Note: the PDK is modified. The flow below ran on ASAP7 with modified .lib files, in which the cells' delays, pin capacitances and power were randomly rescaled. The results are therefore not those of the original ASAP7. The other PDK files (.lef, .gds, wire RC) are unchanged.

File: src/rtl/instr_fetch_unit_pkg.sv
// Shared definitions for the instruction fetch unit.
//   RESET_PC_DEFAULT : default first fetch address after reset
//   FAULT_INSTR      : instruction word presented with a misaligned-target fault
//   fetch_state_e    : fetch FSM states (normal fetch / misaligned-target fault)
package instr_fetch_unit_pkg;

    localparam logic [31:0] RESET_PC_DEFAULT = 32'h0000_0000;
    localparam logic [31:0] FAULT_INSTR      = 32'h0000_0000;

    typedef enum logic {
        StRun,
        StFault
    } fetch_state_e;

endpackage

File: src/rtl/instr_fetch_unit_fetch_fifo.sv
// In-order prefetch FIFO between instruction memory responses and decode.
// Ports:
//   i_clk, i_rst_n : clock, asynchronous active-low reset
//   i_flush        : discard all entries (wins over push/pop)
//   i_push, i_data : write one word
//   i_pop          : drop the head entry (ignored when empty)
//   o_data         : head entry
//   o_empty        : no entries held
//   o_count        : number of entries held (0..DEPTH)
module instr_fetch_unit_fetch_fifo #(
    parameter int unsigned DEPTH = 4,
    parameter int unsigned WIDTH = 32,
    localparam int unsigned AW   = $clog2(DEPTH),
    localparam int unsigned CW   = $clog2(DEPTH + 1)
) (
    input  logic             i_clk,
    input  logic             i_rst_n,
    input  logic             i_flush,
    input  logic             i_push,
    input  logic [WIDTH-1:0] i_data,
    input  logic             i_pop,
    output logic [WIDTH-1:0] o_data,
    output logic             o_empty,
    output logic [CW-1:0]    o_count
);

    localparam logic [CW-1:0] FULL_C = CW'(DEPTH);

    logic [WIDTH-1:0] r_mem [DEPTH];
    logic [AW-1:0]    r_wr_ptr;
    logic [AW-1:0]    r_rd_ptr;
    logic [CW-1:0]    r_count;
    logic             w_push;
    logic             w_pop;

    assign w_push  = i_push && (r_count != FULL_C);
    assign w_pop   = i_pop && (r_count != '0);
    assign o_data  = r_mem[r_rd_ptr];
    assign o_empty = (r_count == '0);
    assign o_count = r_count;

    always_ff @(posedge i_clk or negedge i_rst_n) begin
        if (!i_rst_n) begin
            r_wr_ptr <= '0;
            r_rd_ptr <= '0;
            r_count  <= '0;
        end else if (i_flush) begin
            r_wr_ptr <= '0;
            r_rd_ptr <= '0;
            r_count  <= '0;
        end else begin
            if (w_push) begin
                r_wr_ptr <= r_wr_ptr + AW'(1);
            end
            if (w_pop) begin
                r_rd_ptr <= r_rd_ptr + AW'(1);
            end
            case ({w_push, w_pop})
                2'b10:   r_count <= r_count + CW'(1);
                2'b01:   r_count <= r_count - CW'(1);
                default: r_count <= r_count;
            endcase
        end
    end

    // Storage carries no reset; validity is tracked by r_count alone.
    always_ff @(posedge i_clk) begin
        if (w_push && !i_flush) begin
            r_mem[r_wr_ptr] <= i_data;
        end
    end

endmodule

File: src/rtl/instr_fetch_unit.sv
// Instruction fetch stage: sequential PC generation, credit-limited requests to
// instruction memory, in-order prefetch buffering, redirect with stale-response
// discard, and misaligned-redirect fault reporting.
// Ports:
//   i_clk, i_rst_n            : clock, asynchronous active-low reset
//   o_imemReq/o_imemAddr      : fetch request and word-aligned address
//   i_imemGnt                 : request accepted this cycle
//   i_imemRvalid/i_imemRdata  : in-order response
//   i_redirect/i_redirectPc   : flush and restart fetch at the target
//   o_valid/i_ready           : decode handshake for the head entry
//   o_instr/o_pc/o_misaligned : head entry contents
module instr_fetch_unit
    import instr_fetch_unit_pkg::*;
#(
    parameter logic [31:0] RESET_PC = RESET_PC_DEFAULT,
    parameter int unsigned DEPTH    = 4
) (
    input  logic        i_clk,
    input  logic        i_rst_n,
    output logic        o_imemReq,
    output logic [31:0] o_imemAddr,
    input  logic        i_imemGnt,
    input  logic        i_imemRvalid,
    input  logic [31:0] i_imemRdata,
    input  logic        i_redirect,
    input  logic [31:0] i_redirectPc,
    output logic        o_valid,
    input  logic        i_ready,
    output logic [31:0] o_instr,
    output logic [31:0] o_pc,
    output logic        o_misaligned
);

    localparam int unsigned CW      = $clog2(DEPTH + 1);
    localparam logic [CW:0] DEPTH_C = (CW + 1)'(DEPTH);

    fetch_state_e  r_state;
    logic [31:0]   r_fpc;
    logic [31:0]   r_head_pc;
    logic [CW-1:0] r_inflight;
    logic [CW-1:0] r_drop_cnt;
    logic          r_fault_done;

    logic [CW-1:0] w_occ;
    logic          w_empty;
    logic [31:0]   w_head_word;
    logic          w_credit;
    logic          w_gnt;
    logic          w_drop;
    logic          w_push;
    logic          w_pop;
    logic          w_fault_valid;
    logic [CW-1:0] w_inflight_nxt;
    logic [CW-1:0] w_drop_nxt;

    // Credit counts outstanding requests plus buffered words so a response
    // always has a FIFO slot waiting for it.
    assign w_credit   = ({1'b0, r_inflight} + {1'b0, w_occ}) < DEPTH_C;
    // i_rst_n gating lets the first request go out in the first cycle after
    // reset release and drops the request immediately on a mid-stream reset.
    assign o_imemReq  = i_rst_n && (r_state == StRun) && !i_redirect && w_credit;
    assign o_imemAddr = r_fpc;
    assign w_gnt      = o_imemReq && i_imemGnt;

    assign w_drop        = i_imemRvalid && (r_drop_cnt != '0);
    assign w_push        = i_imemRvalid && !w_drop && (r_state == StRun);
    assign w_fault_valid = (r_state == StFault) && (r_drop_cnt == '0) && !r_fault_done;

    assign o_valid      = (r_state == StRun) ? !w_empty : w_fault_valid;
    assign o_instr      = ((r_state == StRun) && !w_empty) ? w_head_word : FAULT_INSTR;
    assign o_pc         = r_head_pc;
    assign o_misaligned = w_fault_valid;
    assign w_pop        = o_valid && i_ready && !i_redirect;

    always_comb begin
        w_inflight_nxt = r_inflight;
        if (w_gnt && !i_imemRvalid) begin
            w_inflight_nxt = r_inflight + CW'(1);
        end else if (!w_gnt && i_imemRvalid && (r_inflight != '0)) begin
            w_inflight_nxt = r_inflight - CW'(1);
        end
    end

    // On redirect every outstanding response is stale, including one arriving
    // in the redirect cycle itself (which is discarded directly).
    always_comb begin
        w_drop_nxt = r_drop_cnt;
        if (i_redirect) begin
            w_drop_nxt = (i_imemRvalid && (r_inflight != '0)) ? r_inflight - CW'(1)
                                                               : r_inflight;
        end else if (w_drop) begin
            w_drop_nxt = r_drop_cnt - CW'(1);
        end
    end

    always_ff @(posedge i_clk or negedge i_rst_n) begin
        if (!i_rst_n) begin
            r_state      <= StRun;
            r_fpc        <= RESET_PC;
            r_head_pc    <= RESET_PC;
            r_inflight   <= '0;
            r_drop_cnt   <= '0;
            r_fault_done <= 1'b0;
        end else begin
            r_inflight <= w_inflight_nxt;
            r_drop_cnt <= w_drop_nxt;
            if (i_redirect) begin
                r_fpc        <= i_redirectPc;
                r_head_pc    <= i_redirectPc;
                r_fault_done <= 1'b0;
                r_state      <= (i_redirectPc[1:0] != 2'b00) ? StFault : StRun;
            end else begin
                if (w_gnt) begin
                    r_fpc <= r_fpc + 32'd4;
                end
                case (r_state)
                    StRun: begin
                        if (w_pop) begin
                            r_head_pc <= r_head_pc + 32'd4;
                        end
                    end
                    StFault: begin
                        // The fault entry is shown once; afterwards wait for a redirect.
                        if (w_pop) begin
                            r_fault_done <= 1'b1;
                        end
                    end
                    default: ;
                endcase
            end
        end
    end

    instr_fetch_unit_fetch_fifo #(
        .DEPTH (DEPTH),
        .WIDTH (32)
    ) u_fifo (
        .i_clk   (i_clk),
        .i_rst_n (i_rst_n),
        .i_flush (i_redirect),
        .i_push  (w_push),
        .i_data  (i_imemRdata),
        .i_pop   (w_pop),
        .o_data  (w_head_word),
        .o_empty (w_empty),
        .o_count (w_occ)
    );

endmodule

File: config.mk
export PLATFORM = asap7
export DESIGN_NAME = instr_fetch_unit
export DESIGN_NICKNAME = d
export VERILOG_FILES = /design/src/rtl/instr_fetch_unit_pkg.sv /design/src/rtl/instr_fetch_unit_fetch_fifo.sv /design/src/rtl/instr_fetch_unit.sv
export SDC_FILE = /design/constraint.sdc
export NUM_CORES = 1
export LEC_CHECK = 0
export BUFFER_PORTS_ARGS = -buffer_cell BUFx3_ASAP7_75t_R
export CORE_UTILIZATION = 40
export CORNER = TC
export DETAILED_ROUTE_END_ITERATION = 10
export GPL_TIMING_DRIVEN = 1
export PLACE_DENSITY = 0.64
export SYNTH_ARGS = -nofsm -noshare
export SYNTH_HDL_FRONTEND = slang
export SYNTH_SLANG_ARGS = --single-unit
export TC_NLDM_LIB_FILES = /design/modified/asap7sc7p5t_AO_RVT_TT_nldm_211120.lib /design/modified/asap7sc7p5t_INVBUF_RVT_TT_nldm_220122.lib /design/modified/asap7sc7p5t_OA_RVT_TT_nldm_211120.lib /design/modified/asap7sc7p5t_SIMPLE_RVT_TT_nldm_211120.lib /design/modified/asap7sc7p5t_SEQ_RVT_TT_nldm_220123.lib
export TNS_END_PERCENT = 30
File: constraint.sdc
# times in ps, capacitances in fF
create_clock -name i_clk -period 440 [get_ports i_clk]
set_input_delay 66 -clock i_clk [delete_from_list [all_inputs] [get_ports i_clk]]
set_output_delay 66 -clock i_clk [all_outputs]
set_load 0.5 [all_outputs]
File: asap7_excerpts/config.mk
# From asap7/config.mk (excerpt)
# A value set with ?= is a default, which the design's own settings replace.
export DONT_USE_CELLS          = *x1p*_ASAP7* *xp*_ASAP7*
export DONT_USE_CELLS          += SDF* ICG*
export PLACE_DENSITY ?= 0.60
export MIN_ROUTING_LAYER       ?= M2
export MIN_CLK_ROUTING_LAYER   ?= M4
export MAX_ROUTING_LAYER       ?= M7
File: asap7_excerpts/tech.lef
# From asap7/lef/asap7_tech_1x_201209.lef (excerpt)
LAYER M2
  TYPE ROUTING ;
  DIRECTION HORIZONTAL ;
  WIDTH 0.018 ;
  PITCH 0.045 0.036 ;
END M2
LAYER M3
  TYPE ROUTING ;
  DIRECTION VERTICAL ;
  PITCH 0.036 ;
  WIDTH 0.018 ;
END M3
LAYER M4
  TYPE ROUTING ;
  DIRECTION HORIZONTAL ;
  PITCH 0.048 ;
  WIDTH 0.024 ;
END M4
LAYER M5
  TYPE ROUTING ;
  DIRECTION VERTICAL ;
  PITCH 0.048 ;
  WIDTH 0.024 ;
END M5
LAYER M6
  TYPE ROUTING ;
  DIRECTION HORIZONTAL ;
  PITCH 0.064 ;
  WIDTH 0.032 ;
END M6
LAYER M7
  TYPE ROUTING ;
  DIRECTION VERTICAL ;
  PITCH 0.064 ;
  WIDTH 0.032 ;
  TYPE ROUTING ;
  DIRECTION VERTICAL ;
END M7
# From asap7/lef/asap7sc7p5t_28_R_1x_220121a.lef (excerpt)
SITE asap7sc7p5t
  CLASS CORE ;
  SIZE 0.054 BY 0.270 ;
END asap7sc7p5t
File: asap7_excerpts/setRC.tcl
# From asap7/setRC.tcl (excerpt)
# Resistance in kohm and capacitance in fF, per um of wire. Final timing uses extracted values instead.
set_layer_rc -layer M2 -resistance 4.62311E-02 -capacitance 1.84542E-01
set_layer_rc -layer M3 -resistance 3.63251E-02 -capacitance 1.53955E-01
set_layer_rc -layer M4 -resistance 2.03083E-02 -capacitance 1.89434E-01
set_layer_rc -layer M5 -resistance 1.93005E-02 -capacitance 1.71593E-01
set_layer_rc -layer M6 -resistance 1.18619E-02 -capacitance 1.76146E-01
set_layer_rc -layer M7 -resistance 1.25311E-02 -capacitance 1.47030E-01
set_wire_rc -signal -resistance 3.23151E-02 -capacitance 1.73323E-01
set_wire_rc -clock -resistance 5.13971E-02 -capacitance 1.44549E-01
File: asap7_excerpts/modified/cells.lib
/* modified .lib: these are not the original PDK's values */
/* Excerpt of the modified library that the flow read. It holds, for a selection of cell families,
   the type with the most total area after synthesis of run 1. It also covers part of the worst
   setup path after synthesis of run 1. Delay tables are given for some arcs of that path, cut to
   the rows and columns near its slews and loads. Where several tables fit an arc's edges, the
   slowest sets its delay; tables that set no delay on this path are left out. Further tables are
   examples, with their first few index points only. Units and nominal conditions, the same in each
   file, are given once. Everything else is left out. */
/* /design/modified/asap7sc7p5t_AO_RVT_TT_nldm_211120.lib (modified) */
library (asap7sc7p5t_AO_RVT_TT_nldm_211120) {
  delay_model : table_lookup;
  capacitive_load_unit (1,ff);
  leakage_power_unit : "1pW";
  time_unit : "1ps";
  voltage_unit : "1V";
  nom_voltage : 0.7;
  lu_table_template (delay_template_7x7_x1) {
    variable_1 : input_net_transition;
    variable_2 : total_output_net_capacitance;
  }
  power_lut_template (power_template_7x7_x1) {
    variable_1 : input_transition_time;
    variable_2 : total_output_net_capacitance;
  }
  cell (AO21x1_ASAP7_75t_R) {
    area : 0.08748;
    leakage_power () {
      value : 120.12;
    }
    pin (Y) {
      direction : output;
      function : "(A1 * A2) + (B)";
      max_capacitance : 46.08;
      internal_power () {
        related_pin : "B";
        when : "(!A1 * !A2)";
        rise_power (power_template_7x7_x1) {
          index_1 ("5, 10");
          index_2 ("0.72, 1.44, 2.88");
          values ( \
            "0.194058, 0.201842, 0.208214", \
            "0.186071, 0.193415, 0.200022" \
          );
        }
      }
    }
    pin (A1) {
      direction : input;
      capacitance : 0.639429;
    }
    pin (A2) {
      direction : input;
      capacitance : 0.655523;
    }
    pin (B) {
      direction : input;
      capacitance : 0.656348;
    }
  }
  cell (AO221x1_ASAP7_75t_R) {
    area : 0.1458;
    pin (Y) {
      direction : output;
      function : "(A1 * A2) + (B1 * B2) + (C)";
      max_capacitance : 46.08;
      timing () {
        related_pin : "A2";
        timing_sense : positive_unate;
        timing_type : combinational;
        when : "(A1 * !B1 * !B2 * !C)";
        cell_rise (delay_template_7x7_x1) {
          index_1 ("20, 40");
          index_2 ("0.72, 1.44");
          values ( \
            "28.6404, 32.2287", \
            "33.0579, 36.6275" \
          );
        }
      }
    }
    pin (A1) {
      direction : input;
      capacitance : 0.542696;
    }
    pin (A2) {
      direction : input;
      capacitance : 0.503247;
    }
    pin (B1) {
      direction : input;
      capacitance : 0.595511;
    }
    pin (B2) {
      direction : input;
      capacitance : 0.557697;
    }
    pin (C) {
      direction : input;
      capacitance : 0.553907;
    }
  }
}
/* /design/modified/asap7sc7p5t_INVBUF_RVT_TT_nldm_220122.lib (modified) */
library (asap7sc7p5t_INVBUF_RVT_TT_nldm_211120) {
  lu_table_template (delay_template_7x7_x1) {
    variable_1 : input_net_transition;
    variable_2 : total_output_net_capacitance;
  }
  cell (BUFx2_ASAP7_75t_R) {
    area : 0.0729;
    leakage_power () {
      value : 115.962;
    }
    pin (Y) {
      direction : output;
      function : "A";
      max_capacitance : 92.16;
    }
    pin (A) {
      direction : input;
      capacitance : 0.587707;
    }
  }
  cell (BUFx6f_ASAP7_75t_R) {
    area : 0.1458;
    pin (Y) {
      direction : output;
      function : "A";
      max_capacitance : 184.32;
      timing () {
        related_pin : "A";
        timing_sense : positive_unate;
        timing_type : combinational;
        cell_fall (delay_template_7x7_x1) {
          index_1 ("20, 40, 80, 160");
          index_2 ("5.76, 11.52");
          values ( \
            "23.4789, 27.2467", \
            "29.6023, 33.501", \
            "38.1133, 42.1747", \
            "49.6562, 54.0969" \
          );
        }
      }
    }
    pin (A) {
      direction : input;
      capacitance : 1.32316;
    }
  }
  cell (INVx1_ASAP7_75t_R) {
    area : 0.04374;
    leakage_power () {
      value : 53.7167;
    }
    pin (Y) {
      direction : output;
      function : "!A";
      max_capacitance : 46.08;
      timing () {
        related_pin : "A";
        timing_sense : negative_unate;
        timing_type : combinational;
        cell_rise (delay_template_7x7_x1) {
          index_1 ("5, 10");
          index_2 ("0.72, 1.44, 2.88");
          values ( \
            "9.32465, 13.2857, 21.0269", \
            "11.7441, 15.6815, 23.3724" \
          );
        }
      }
    }
    pin (A) {
      direction : input;
      capacitance : 0.508341;
    }
  }
}
/* /design/modified/asap7sc7p5t_OA_RVT_TT_nldm_211120.lib (modified) */
library (asap7sc7p5t_OA_RVT_TT_nldm_211120) {
  lu_table_template (delay_template_7x7_x1) {
    variable_1 : input_net_transition;
    variable_2 : total_output_net_capacitance;
  }
  cell (OA211x2_ASAP7_75t_R) {
    area : 0.11664;
    leakage_power () {
      value : 107.743;
    }
    pin (Y) {
      direction : output;
      function : "(A1 * B * C) + (A2 * B * C)";
      max_capacitance : 92.16;
      timing () {
        related_pin : "A1";
        timing_sense : positive_unate;
        timing_type : combinational;
        cell_rise (delay_template_7x7_x1) {
          index_1 ("5, 10, 20");
          index_2 ("1.44, 2.88, 5.76");
          values ( \
            "26.0492, 30.1948, 37.1163", \
            "27.4444, 31.5952, 38.5085", \
            "30.5091, 34.6449, 41.5378" \
          );
        }
      }
    }
    pin (A1) {
      direction : input;
      capacitance : 0.600353;
    }
    pin (A2) {
      direction : input;
      capacitance : 0.635797;
    }
    pin (B) {
      direction : input;
      capacitance : 0.484389;
    }
    pin (C) {
      direction : input;
      capacitance : 0.497478;
    }
  }
}
/* /design/modified/asap7sc7p5t_SIMPLE_RVT_TT_nldm_211120.lib (modified) */
library (asap7sc7p5t_SIMPLE_RVT_TT_nldm_211120) {
  lu_table_template (delay_template_7x7_x1) {
    variable_1 : input_net_transition;
    variable_2 : total_output_net_capacitance;
  }
  power_lut_template (power_template_7x7_x1) {
    variable_1 : input_transition_time;
    variable_2 : total_output_net_capacitance;
  }
  cell (AND2x2_ASAP7_75t_R) {
    area : 0.08748;
    leakage_power () {
      value : 97.3609;
    }
    pin (Y) {
      direction : output;
      function : "(A * B)";
      max_capacitance : 92.16;
      timing () {
        related_pin : "A";
        timing_sense : positive_unate;
        timing_type : combinational;
        cell_rise (delay_template_7x7_x1) {
          index_1 ("5, 10, 20");
          index_2 ("1.44, 2.88");
          values ( \
            "24.9194, 29.5145", \
            "26.4728, 31.054", \
            "29.4333, 34.0067" \
          );
        }
      }
    }
    pin (A) {
      direction : input;
      capacitance : 0.550992;
    }
    pin (B) {
      direction : input;
      capacitance : 0.600007;
    }
  }
  cell (NAND2x1_ASAP7_75t_R) {
    area : 0.08748;
    leakage_power () {
      value : 79.3749;
    }
    pin (Y) {
      direction : output;
      function : "(!A) + (!B)";
      max_capacitance : 46.08;
      timing () {
        related_pin : "A";
        timing_sense : negative_unate;
        timing_type : combinational;
        cell_rise (delay_template_7x7_x1) {
          index_1 ("5, 10, 20");
          index_2 ("0.72, 1.44");
          values ( \
            "10.6884, 13.7415", \
            "12.4553, 15.6086", \
            "16.2232, 19.3171" \
          );
        }
      }
    }
    pin (A) {
      direction : input;
      capacitance : 1.03969;
    }
    pin (B) {
      direction : input;
      capacitance : 1.03985;
    }
  }
  cell (NOR2x1_ASAP7_75t_R) {
    area : 0.08748;
    leakage_power () {
      value : 92.731;
    }
    pin (Y) {
      direction : output;
      function : "(!A * !B)";
      max_capacitance : 46.08;
      timing () {
        related_pin : "B";
        timing_sense : negative_unate;
        timing_type : combinational;
        cell_rise (delay_template_7x7_x1) {
          index_1 ("40, 80");
          index_2 ("0.72, 1.44");
          values ( \
            "21.7891, 28.3753", \
            "27.6614, 36.6376" \
          );
        }
      }
      internal_power () {
        related_pin : "B";
        rise_power (power_template_7x7_x1) {
          index_1 ("5, 10, 20");
          index_2 ("0.72, 1.44, 2.88");
          values ( \
            "0.264574, 0.269759, 0.273485", \
            "0.256186, 0.264164, 0.266378", \
            "0.250427, 0.254678, 0.259402" \
          );
        }
      }
    }
    pin (A) {
      direction : input;
      capacitance : 1.14155;
    }
    pin (B) {
      direction : input;
      capacitance : 1.15959;
    }
  }
  cell (OR3x1_ASAP7_75t_R) {
    area : 0.08748;
    leakage_power () {
      value : 57.2962;
    }
    pin (Y) {
      direction : output;
      function : "(A) + (B) + (C)";
      max_capacitance : 46.08;
    }
    pin (A) {
      direction : input;
      capacitance : 0.538273;
    }
    pin (B) {
      direction : input;
      capacitance : 0.503286;
    }
    pin (C) {
      direction : input;
      capacitance : 0.503547;
    }
  }
  cell (OR3x2_ASAP7_75t_R) {
    area : 0.10206;
    pin (Y) {
      direction : output;
      function : "(A) + (B) + (C)";
      max_capacitance : 92.16;
      timing () {
        related_pin : "B";
        timing_sense : positive_unate;
        timing_type : combinational;
        cell_fall (delay_template_7x7_x1) {
          index_1 ("40, 80");
          index_2 ("2.88, 5.76");
          values ( \
            "70.6582, 80.6566", \
            "83.1811, 93.4846" \
          );
        }
      }
    }
    pin (A) {
      direction : input;
      capacitance : 0.538229;
    }
    pin (B) {
      direction : input;
      capacitance : 0.501512;
    }
    pin (C) {
      direction : input;
      capacitance : 0.528228;
    }
  }
  cell (TIEHIx1_ASAP7_75t_R) {
    area : 0.04374;
    leakage_power () {
      value : 0.569941;
    }
    pin (H) {
      direction : output;
      function : "1";
    }
  }
  cell (XNOR2x2_ASAP7_75t_R) {
    area : 0.16038;
    leakage_power () {
      value : 255.46;
    }
    pin (Y) {
      direction : output;
      function : "(A * B) + (!A * !B)";
      max_capacitance : 92.16;
      timing () {
        related_pin : "A";
        timing_sense : positive_unate;
        timing_type : combinational;
        when : "B";
        cell_rise (delay_template_7x7_x1) {
          index_1 ("5, 10, 20");
          index_2 ("1.44, 2.88");
          values ( \
            "18.0987, 21.1532", \
            "19.053, 22.107", \
            "20.911, 23.9549" \
          );
        }
      }
    }
    pin (A) {
      direction : input;
      capacitance : 1.13801;
    }
    pin (B) {
      direction : input;
      capacitance : 1.10021;
    }
  }
}
/* /design/modified/asap7sc7p5t_SEQ_RVT_TT_nldm_220123.lib (modified) */
library (asap7sc7p5t_SEQ_RVT_TT_nldm_220123) {
  lu_table_template (delay_template_7x7) {
    variable_1 : input_net_transition;
    variable_2 : total_output_net_capacitance;
  }
  power_lut_template (passive_power_template_7x1) {
    variable_1 : input_transition_time;
  }
  cell (DFFASRHQNx1_ASAP7_75t_R) {
    area : 0.37908;
    pin (QN) {
      direction : output;
      function : "IQN";
      max_capacitance : 46.08;
      timing () {
        related_pin : "CLK";
        timing_sense : non_unate;
        timing_type : rising_edge;
        cell_fall (delay_template_7x7) {
          index_1 ("5, 10");
          index_2 ("1.44, 2.88, 5.76");
          values ( \
            "83.7115, 96.7912, 116.129", \
            "86.1954, 99.2814, 118.619" \
          );
        }
      }
    }
    pin (CLK) {
      direction : input;
      capacitance : 0.527705;
    }
    pin (D) {
      direction : input;
      capacitance : 0.640314;
    }
    pin (RESETN) {
      direction : input;
      capacitance : 0.843361;
    }
    pin (SETN) {
      direction : input;
      capacitance : 1.23057;
    }
    ff (IQN,IQNN) {
      clear : "!SETN";
      clocked_on : "CLK";
      next_state : "!D";
      preset : "!RESETN";
    }
  }
  cell (DFFHQNx1_ASAP7_75t_R) {
    area : 0.2916;
    leakage_power () {
      value : 130.95;
    }
    pin (QN) {
      direction : output;
      function : "IQN";
      max_capacitance : 46.08;
    }
    pin (CLK) {
      direction : input;
      capacitance : 0.541199;
      internal_power () {
        when : "(!D * !QN)";
        fall_power (passive_power_template_7x1) {
          index_1 ("5, 10");
          values ( \
            "0.585314, 0.581813" \
          );
        }
      }
    }
    pin (D) {
      direction : input;
      capacitance : 0.637057;
    }
    ff (IQN,IQNN) {
      clocked_on : "CLK";
      next_state : "!D";
    }
  }
}
# results with the modified .lib
=== Use of the excerpt's cells after synthesis of run 1 ===
{| class="wikitable"
|+ Cells by type
! cell type !! count !! total area (um2)
|-
| DFFHQNx1 || 128 || 37.325
|-
| DFFASRHQNx1 || 77 || 29.189
|-
| AO21x1 || 198 || 17.321
|-
| NOR2x1 || 157 || 13.734
|-
| OA211x2 || 74 || 8.631
|-
| INVx1 || 148 || 6.474
|-
| NAND2x1 || 73 || 6.386
|-
| BUFx2 || 84 || 6.124
|-
| OR3x1 || 33 || 2.887
|-
| AO221x1 || 19 || 2.770
|-
| XNOR2x2 || 16 || 2.566
|-
| AND2x2 || 23 || 2.012
|-
| BUFx6f || 1 || 0.146
|-
| OR3x2 || 1 || 0.102
|-
| TIEHIx1 || 1 || 0.044
|-
| types not in the excerpt (20) || 184 || 20.470
|-
| all cells || 1,217 || 156.181
|}

=== Slew, load and delay along the worst setup path after synthesis of run 1 ===
OpenSTA, ideal clock, no wires.

* Path kind: reg2reg
* Clock arrival at the launching flip-flop: 0.0 ps

{| class="wikitable"
|+ Arc by arc
! cell type !! pins !! edge in and out !! input transition (ps) !! output load (fF) !! cell delay (ps)
|-
| DFFASRHQNx1 || CLK to QN || rise to fall || 0.0 || 2.58 || 91.5
|-
| OR5x1 || B to Y || fall to fall || 51.8 || 3.49 || 97.4
|-
| OR3x2 || B to Y || fall to fall || 54.2 || 4.82 || 81.9
|-
| BUFx6f || A to Y || fall to fall || 40.2 || 6.67 || 30.3
|-
| OR3x1 || B to Y || fall to fall || 13.3 || 3.70 || 63.2
|-
| NOR2x1 || B to Y || fall to rise || 48.8 || 0.50 || 20.9
|-
| AO221x1 || A2 to Y || rise to rise || 25.6 || 0.64 || 29.5
|}

* Arrival: 414.7 ps
* Data required time: 408.9 ps
* Slack: -5.8 ps

# results with the modified .lib
==> results of run 1 <==
-- worst max-delay path, cell delays in order (launching register included) --
cell         delay, ps
DFFASRHQNx1         90
OR5x1               79
BUFx3               30
OR4x1               53
BUFx3               27
OR4x1               67
AND3x1              30
OR3x1               45
-- power by group through the flow --
stage	combinational (mW)	sequential [mW]	clock, mW
2_1_floorplan	0.355	0.720	0
3_3_place_gp	0.483	0.720	0
3_5_place_dp	0.485	0.721	0
4_1_cts	0.516	0.705	0.669
5_1_grt	0.543	0.709	0.689
6_report	0.523	0.705	0.661
-- synth_stat cells --
master       number  area [um^2]
AND2x2           23         2.01
AO22x1           14         1.84
OR4x1            21         2.14
OA211x2          74         8.63
AOI21x1           5        0.583
OR3x2             1        0.102
NAND2x1          73         6.39
OAI21x1           7        0.816
AND5x1            9         1.05
DFFASRHQNx1      77         29.2
OR5x1             7        0.816
AO211x2           1        0.233
NAND3x1           1        0.160
AND3x1           16         1.40
BUFx2            84         6.12
TIEHIx1           1       0.0437
OR2x2            15         1.31
AO21x2            1        0.102
DFFHQNx1        128         37.3
AOI211x1          3        0.525
AOI22x1           1        0.146
BUFx6f            1        0.146
AO221x1          19         2.77
INVx1           148         6.47
BUFx3             2        0.175
NOR3x1            6        0.962
AO21x1          198         17.3
OA21x2           40         4.08
AO32x1           14         1.63
OAI22x1           2        0.292
AO31x2            2        0.467
OR3x1            33         2.89
AND4x1           17         1.74
NOR2x1          157         13.7
XNOR2x2          16         2.57
-- state kept, by name, indices dropped and copies added (netlist names) --
signal	count
u_fifo.r_mem	128
o_imemAddr	31
o_pc	31
r_drop_cnt	3
r_inflight	3
u_fifo.o_count	3
u_fifo.r_rd_ptr	2
u_fifo.r_wr_ptr	2
r_fault_done	1
r_state	1
-- through the flow --
step | hold WS, ps | area (um^2) | utilization, % | power [mW]
after floorplan | 35.5 | 160 | - | 1.07
after CTS | 0.187 | 194 | 50.6 | 1.89
after global placement | 88.2 | 179 | 46.8 | 1.20
after global routing | 0.111 | 196 | 51.1 | 1.94
final | 6.43 | 196 | 51.1 | 1.89
after detailed placement | 88.6 | 179 | 46.8 | 1.21
-- area by class of cell --
| type | count | area [um^2] |
|---|---|---|
| clock inverter | 6 | 0.350 |
| inverter | 148 | 6.55 |
| timing repair buffer | 371 | 32.1 |
| tie | 77 | 3.37 |
| timing repair inverter | 1 | 0.0729 |
| clock buffer | 39 | 5.67 |
| fill | 1992 | 187 |
| sequential | 205 | 66.5 |
| tap | 144 | 4.20 |
| multi-input combinational | 776 | 77.1 |
-- per-layer routing --
metal  vias to the layer above  wire [um]  track usage [%]
M1                        4855          -                -
M2                        6643       1470             21.2
M3                         638       1740             18.0
M4                         139        295             2.07
M5                           0        134             2.22
M6                           0          0                0
M7                           -          0                0
-- kinds of logic after synthesis --
family	Yosys count	share of synthesized area, %
and+or+nand+nor	379	22.2
other	1	0.0280
buffers and inverters	235	8.27
xor gates and xnor gates	16	1.64
AOI/OAI and AO/OA	381	25.3
DFF	205	42.6
-- path summary, 6_finish.rpt --
check / start / end / slack, ps / cells after the start
hold / removal: i_redirectPc[25] / o_imemAddr[25] / 6 / 3
hold reg to reg: u_fifo.r_mem[0][14] / u_fifo.r_mem[0][14] / 96 / 2
max in group asynchronous: i_rst_n / u_fifo.r_rd_ptr[0] / 368 / 4
setup reg to reg: o_imemAddr[3] / o_imemAddr[19] / 7 / 7
min in group asynchronous: i_rst_n / o_imemAddr[18] / 15 / 4
setup / recovery: o_imemAddr[3] / o_imemAddr[19] / 7 / 7
-- repair_timing --
| item | in CTS | in global routing |
|---|---|---|
| setup endpoints to repair | 35 | 38 |
| cloned | 0 | 2 |
| setup buffers | 8 | 7 |
| gates resized for setup | 6 | 15 |
| endpoints found under the hold margin | 259 | 15 |
| pin swaps | 3 | 6 |
| hold buffers | 106 | 9 |
==> qor.yml, run 1 <==
end_kind: "register"
syn_to_final_growth_pct: 25.4
pin_count: 169
clk_pin_slew_worst_paths_ps: 17
portBuffers: 168
gr-total-overflow: 0
core-area_um2: 383
cp.required_ps: 531
combPwrFrac_pct: 27.7
cts_root_buf: "BUFx4"
fin_setup_tns_ps: 0
rsz0062_at_grt: "true"
ys_ff_latch: 205
timing.final.crit_period_ps: 433
ir_drop_v: 0.00358
synth_cells: 1217
cp-start-kind: "register"
routed_wl_mm: 3.63
cts_buffers: 26
outcome: "completed"
vias: 12275
place_ws_ps: 6.21
n_antenna_cell: 0
seq_power_share_pct: 37.3
final_common_cell: "BUFx3"
cts.sinks: 205
vias_per_cell: 6.95
power_density_nw_per_um2: 9640
start_util_pct: 40.8
internal_power_mw: 1.44
die_w_um: 21.8
layout_common_cells: "242 x BUFx3, 198 x AO21x1, 157 x NOR2x1, 150 x INVx1, 128 x DFFHQNx1"
grt_pass1_wl_mm: 5.63
cts.path.max_buffers: 3
final_antenna_net_count: 0
cap_violations: 0
wl_per_cell_um: 2.06
rows: 72
fin_nets: 1676
arrival_ps: 523
syn_area_per_cell_um2: 0.128
path_class: "register to register"
dieArea_um2: 473
skew_ps: 7.98
leakagePower_nw: 137
yosysSeqAreaShare_pct: 42.6
synth_warnings: 1
track_usage_pct: 8.91
clkPwrFrac_pct: 35.0
hp-class: "input pin to register"
period_share_pct: 98.3
insertion_delay_ps: 100
worst_pin_slew_ps: 153
slew_headroom_pct: 52.3
drive_gt1_share_pct: 36.5
grt_max_degree: 78
dr.pass1.iters: 4
setup_ws_ps: 7.37
gp_congestion: 0.571
cts_tree: "built"
chipHeight_um: 21.8
switching_share_pct: 23.6
hold_viol: 0
htree_levels: 1
place_inst: 1590
dp_hpwl_mm: 2.43
synthesis.area_um2: 156
drt_iter0_drc: 249
drv_slew: 0
drc: 0
synth.distinct_cells: 35
p_sw_mw: 0.445
first_global_vias: 11139
setup_viol: 0
stdcell_count: 1767
max_freq_mhz: 2310
cp_max_fo: 8
Note: power is estimated with default switching activity, not from simulation.
==> inputs of run 2 (changes only) <==
- PLACE_DENSITY: 0.64 -> default
- PLACE_DENSITY_LB_ADDON: default -> 0.25
# results with the modified .lib
==> run 2 against run 1 <==
Against the previous run:
- the flow now finishes with violations (negative setup slack)
- flip-flop and latch count is the same
- sequential power is essentially flat
- via count grew 0.57%
- maximum frequency shrank 1.9%
- die area is the same
- critical endpoint unchanged
==> qor.yml, run 2 (synthesis results as in run 1) <==
regToRegEndpoint: "o_imemAddr[19]"
n_antenna_cell: 0  # unchanged
core-area_um2: 383  # unchanged
final_antenna_net_count: 0  # unchanged
ir_drop_v: 0.00321  # -10%
cts.sinks: 205  # unchanged
timing.rr.start: "o_imemAddr[6]"
cts.path.max_buffers: 3  # unchanged
routed_wl_mm: 3.65  # +0.36%
dieArea_um2: 473  # unchanged
p_sw_mw: 0.448  # +0.74%
stdcell_count: 1776  # +0.51%
r2r_cells: 6  # -1
switching_share_pct: 24.1  # +0.51 points
rsz0062_at_grt: "true"
m3_wirelength_mm: 1.76  # +1.2%
final_util_pct: 51.2  # +0.068 points
final_common_cell: "BUFx3"
vias: 12345  # +0.57%
cap_violations: 0  # unchanged
grt_max_degree: 77  # -1.3%
grt_pass1_wl_mm: 5.67  # +0.66%
htree_levels: 1  # unchanged
cts_tree: "built"
skew_ps: 8.24  # +0.265 ps
first_global_vias: 11373  # +2.1%
largest_reg_flops: 128  # unchanged
slew_headroom_pct: 40.4  # -12 points
cp-start-kind: "register"
rows: 72  # unchanged
pin_count: 169  # unchanged
power_density_nw_per_um2: 9490  # -1.5%
insertion_delay_ps: 103  # +4 ps
outcome: "finished, violations left"
whs_ps: 5.30  # -1.14 ps
dp_hpwl_mm: 2.40  # -1.5%
cp_max_fo: 7  # -1
wl_per_cell_um: 2.05  # -0.15%
place_inst: 1591  # +0.063%
max_freq_mhz: 2270  # -1.9%
hp-class: "input pin to asynchronous set/reset pin"
clk_pin_slew_worst_paths_ps: 18  # about the same
place_ws_ps: 2.79  # -3.43 ps
dr.pass1.iters: 4  # unchanged
gp_congestion: 0.566  # -0.84%
combPwrFrac_pct: 28.2  # +0.5 points
portBuffers: 168  # unchanged
drive_gt1_share_pct: 36.6  # +0.10 points
fillerInstances: 1988  # -0.20%
end_kind: "register"
fin_nets: 1684  # +0.48%
setup_viol: 1  # +1
worst_pin_slew_ps: 191  # +38.1 ps
chipHeight_um: 21.8  # unchanged
timing.final.crit_period_ps: 441  # +8.34 ps
largest-register: "u_fifo.r_mem"
clkPwrFrac_pct: 34.0  # -1.0 points
start_util_pct: 40.8  # unchanged
violations: "negative setup slack"
drt_iter0_drc: 289  # +16%
die_w_um: 21.8  # unchanged
path_class: "register to register"
rrSetupSlack_ps: -1  # -8 ps
drc: 0  # unchanged
setup_ws_ps: -0.964  # -8.34 ps
track_usage_pct: 8.98  # +0.067 points
vias_per_cell: 6.95  # about the same
cts_buffers: 26  # unchanged
leakagePower_nw: 138  # +0.36%
period_share_pct: 100  # +1.9 points
arrival_ps: 534  # +11 ps
layout.area.seq_um2: 66.5  # unchanged
m2Wirelength_mm: 1.43  # -2.5%
drv_slew: 0  # unchanged
hold_viol: 0  # unchanged
multiInputGateArea_um2: 77.0  # -0.21%
cp.required_ps: 534  # +3 ps
internal_power_mw: 1.41  # -2.1%
cts_root_buf: "BUFx4"
gr-total-overflow: 0  # unchanged
route.m4.wl_um: 347  # +18%
layout_common_cells: "248 x BUFx3, 198 x AO21x1, 157 x NOR2x1, 154 x INVx1, 128 x DFFHQNx1"
seq_power_share_pct: 37.9  # +0.6 points
syn_to_final_growth_pct: 25.6
## run 2: cell count changes in the layout (fill, tap and decap cells not counted), sizes merged
| cell | previous run | this run |
|---|---|---|
| INV | 155 | 160 |
| BUF | 410 | 414 |
## run 2: worst max path at each step
stage / start / end
6_report: o_imemAddr[6] / o_imemAddr[19]
4_1_cts: o_imemAddr[6] / o_imemAddr[19]
3_3_place_gp: o_imemAddr[6] / o_imemAddr[19]
5_1_grt: o_imemAddr[5] / o_imemAddr[19]
2_1_floorplan: o_pc[3] / o_pc[23]
3_5_place_dp: o_imemAddr[6] / o_imemAddr[19]
## run 2: worst max-delay path, cell delays in order, from the launching register on
cell and delay, ps:
DFFASRHQNx1 88, OR5x1 80, BUFx3 29, OR4x2 81, OR4x1 76, AND3x1 31, OR3x1 44
## run 2: final cells by class
| class | count | share of cell area [%] |
|---|---|---|
| timing repair inverter | 1 | 0.0297 |
| timing repair buffer | 379 | 16.7 |
| tie | 77 | 1.72 |
| clock inverter | 11 | 0.327 |
| clock buffer | 35 | 2.65 |
| tap | 144 | 2.14 |
| inverter | 148 | 3.34 |
| sequential | 205 | 33.9 |
| multi-input combinational | 776 | 39.2 |
## run 2: per-layer routing
layer	vias up	part of all wire, %	global-route usage, %
M2	6703	39	21.0
M3	658	48	18.2
M1	4872	-	-
M6	0	0	0
M4	112	9.5	2.62
M5	0	3.1	1.95
M7	-	0	0
## run 2: power by group through the flow
stage	Combinational, mW	Sequential (mW)	Clock, mW
5_1_grt	0.544	0.709	0.659
2_1_floorplan	0.355	0.720	0
3_3_place_gp	0.483	0.720	0
3_5_place_dp	0.485	0.721	0
6_report	0.524	0.705	0.632
4_1_cts	0.520	0.705	0.639
## run 2: through the flow
step / area, um^2 / TNS [ps] / power (mW)
after CTS: 194 / -7.93 / 1.86
after floorplan: 160 / -4.78 / 1.07
final: 196 / -0.964 / 1.86
after global routing: 196 / -20.1 / 1.91
after global placement: 179 / 0 / 1.20
after detailed placement: 179 / 0 / 1.21
## run 2: repair_timing
action / in CTS / in global routing
setup endpoints to repair: 36 / 40
gates resized for setup: 14 / 18
setup buffers: 6 / 11
cloned: 2 / 1
hold buffers: 115 / 4
pin swaps: 0 / 6
hold endpoints to repair: 260 / 5
==> inputs of run 3 (changes only) <==
- SKIP_CTS_REPAIR_TIMING: default -> 1
# results with the modified .lib
==> run 3 against run 2 <==
Against the previous run:
- first-iteration DRC count down 20%
- largest cell class unchanged
- count of clock-buffer cells in the layout did not move
- combinational power barely moved
- cell count down 0.56%
- non-clock buffer count shrank 10
- the flow still finishes with violations (negative setup slack)
- hold slack improved by 2.9 ps
- clock power about the same
- critical path depth unchanged
- power increased by 0.19%
==> qor.yml, run 3 (synthesis results as in run 1) <==
timing.rr.start: "o_imemAddr[6]"
pin_count: 169  # unchanged
power_density_nw_per_um2: 9490  # about the same
dieArea_um2: 473  # unchanged
vias: 12383  # +0.31%
worst_pin_slew_ps: 225  # +33.8 ps
place_ws_ps: 2.79  # unchanged
end_kind: "register"
r2r_cells: 6  # unchanged
vias_per_cell: 7.01  # +0.88%
m2Wirelength_mm: 1.46  # +2.0%
drv_slew: 0  # unchanged
hold_viol: 0  # unchanged
die_w_um: 21.8  # unchanged
core-area_um2: 383  # unchanged
grt_max_degree: 105  # +36%
gr-total-overflow: 0  # unchanged
fin_nets: 1674  # -0.59%
syn_to_final_growth_pct: 25.9
critPathLaunch: "o_imemAddr[6]"
start_util_pct: 40.8  # unchanged
wl_per_cell_um: 2.08  # +1.5%
clk_pin_slew_worst_paths_ps: 17  # about the same
final_antenna_net_count: 0  # unchanged
portBuffers: 168  # unchanged
outcome: "finished, violations left"
period_share_pct: 101  # +0.98 points
violations: "negative setup slack"
cap_violations: 0  # unchanged
skew_ps: 8.02  # -0.226 ps
whs_ps: 8.16  # +2.86 ps
cts.path.max_buffers: 3  # unchanged
cp-start-kind: "register"
timing.final.crit_period_ps: 445  # +4.30 ps
rsz0062_at_grt: "true"
max_freq_mhz: 2250  # -0.97%
final_cell_area_um2: 197  # +0.22%
rrSetupSlack_ps: -5  # -4 ps
dpl-instance-area_um2: 179  # unchanged
cp.required_ps: 533  # about the same
drc: 0  # unchanged
regToRegEndpoint: "o_imemAddr[19]"
gp_congestion: 0.566  # unchanged
rows: 72  # unchanged
hp-class: "input pin to asynchronous set/reset pin"
htree_levels: 1  # unchanged
cts_root_buf: "BUFx4"
dr.pass1.iters: 4  # unchanged
track_usage_pct: 8.59  # -0.39 points
layout_common_cells: "237 x BUFx3, 198 x AO21x1, 157 x NOR2x1, 154 x INVx1, 128 x DFFHQNx1"
route.m4.wl_um: 352  # +1.4%
grt_pass1_wl_mm: 5.40  # -4.7%
dp_hpwl_mm: 2.40  # unchanged
arrival_ps: 538  # +4 ps
chipHeight_um: 21.8  # unchanged
final_common_cell: "BUFx3"
leakagePower_nw: 139  # +0.78%
setup_viol: 1  # unchanged
drive_gt1_share_pct: 36.9  # +0.23 points
largest-register: "u_fifo.r_mem"
insertion_delay_ps: 103  # about the same
first_global_vias: 10645  # -6.4%
ir_drop_v: 0.00321  # -0.22%
largest_reg_flops: 128  # unchanged
cts.sinks: 205  # unchanged
routed_wl_mm: 3.68  # +0.96%
m3_wirelength_mm: 1.75  # -0.17%
fillerInstances: 1965  # -1.2%
cp_max_fo: 8  # +1
cts_tree: "built"
cts_buffers: 26  # unchanged
drt_iter0_drc: 230  # -20%
slew_headroom_pct: 29.8  # -11 points
n_antenna_cell: 0  # unchanged
path_class: "register to register"
setup_ws_ps: -5.26  # -4.30 ps
run 3: changes by cell type in the layout (fill, tap and decap cells not counted):
| cell | before | now |
|---|---|---|
| BUFx3 | 248 | 237 |
| BUFx12f | 2 | 3 |
| BUFx4f | 4 | 5 |
| BUFx6f | 11 | 12 |
| NAND2x2 | 0 | 8 |
| AND5x2 | 0 | 1 |
| BUFx2 | 121 | 118 |
| AND5x1 | 9 | 8 |
| NAND2x1 | 73 | 65 |
| BUFx16f | 0 | 1 |
| AND3x1 | 15 | 14 |
| AND3x4 | 0 | 1 |
run 3: routing by layer:
metal	share of wire [%]	track usage, %	vias up
M1	-	-	4852
M2	40	20.4	6748
M5	3.2	2.07	0
M7	0	0	-
M4	9.6	2.74	117
M6	0	0	0
M3	48	16.8	666
run 3: how the worst max path moves through the flow:
stage                     end  slack, ps  depth (start not counted)
2_1_floorplan        o_pc[23]         -3                          6
3_3_place_gp   o_imemAddr[19]          5                          6
3_5_place_dp   o_imemAddr[19]          3                          6
4_1_cts               o_valid        -45                          6
5_1_grt        o_imemAddr[19]        -13                          6
6_report       o_imemAddr[19]         -5                          6
run 3: report_power, final:
part	internal [mW]	total [mW]	switching (mW)
combinational	0.360	0.526	0.166
clock	0.414	0.632	0.218
sequential	0.641	0.707	0.0661
run 3: final cells by class:
class	instances	area, um^2	area share (%)
timing repair buffer	369	32.3	16.5
clock inverter	11	0.642	0.326
clock buffer	35	5.21	2.65
multi-input combinational	776	77.7	39.5
inverter	148	6.55	3.33
tie	77	3.37	1.71
tap	144	4.20	2.14
sequential	205	66.5	33.8
timing repair inverter	1	0.0583	0.0297
run 3: through the flow:
stage	setup TNS, ps	utilization [%]	power (mW)	std cells
floorplan	-4.78	-	1.07	1293
global route	-58.6	51.3	1.91	1766
finish	-5.26	51.3	1.87	1766
CTS	-1073	48.2	1.83	1637
global placement	0	46.7	1.20	1591
detailed placement	0	46.7	1.21	1591
run 3: critical path, stage by stage (launching register included):
cell and delay (ps):
DFFASRHQNx1 89, OR5x1 81, BUFx3 30, OR4x2 81, OR4x1 77, AND3x1 31, OR3x1 44
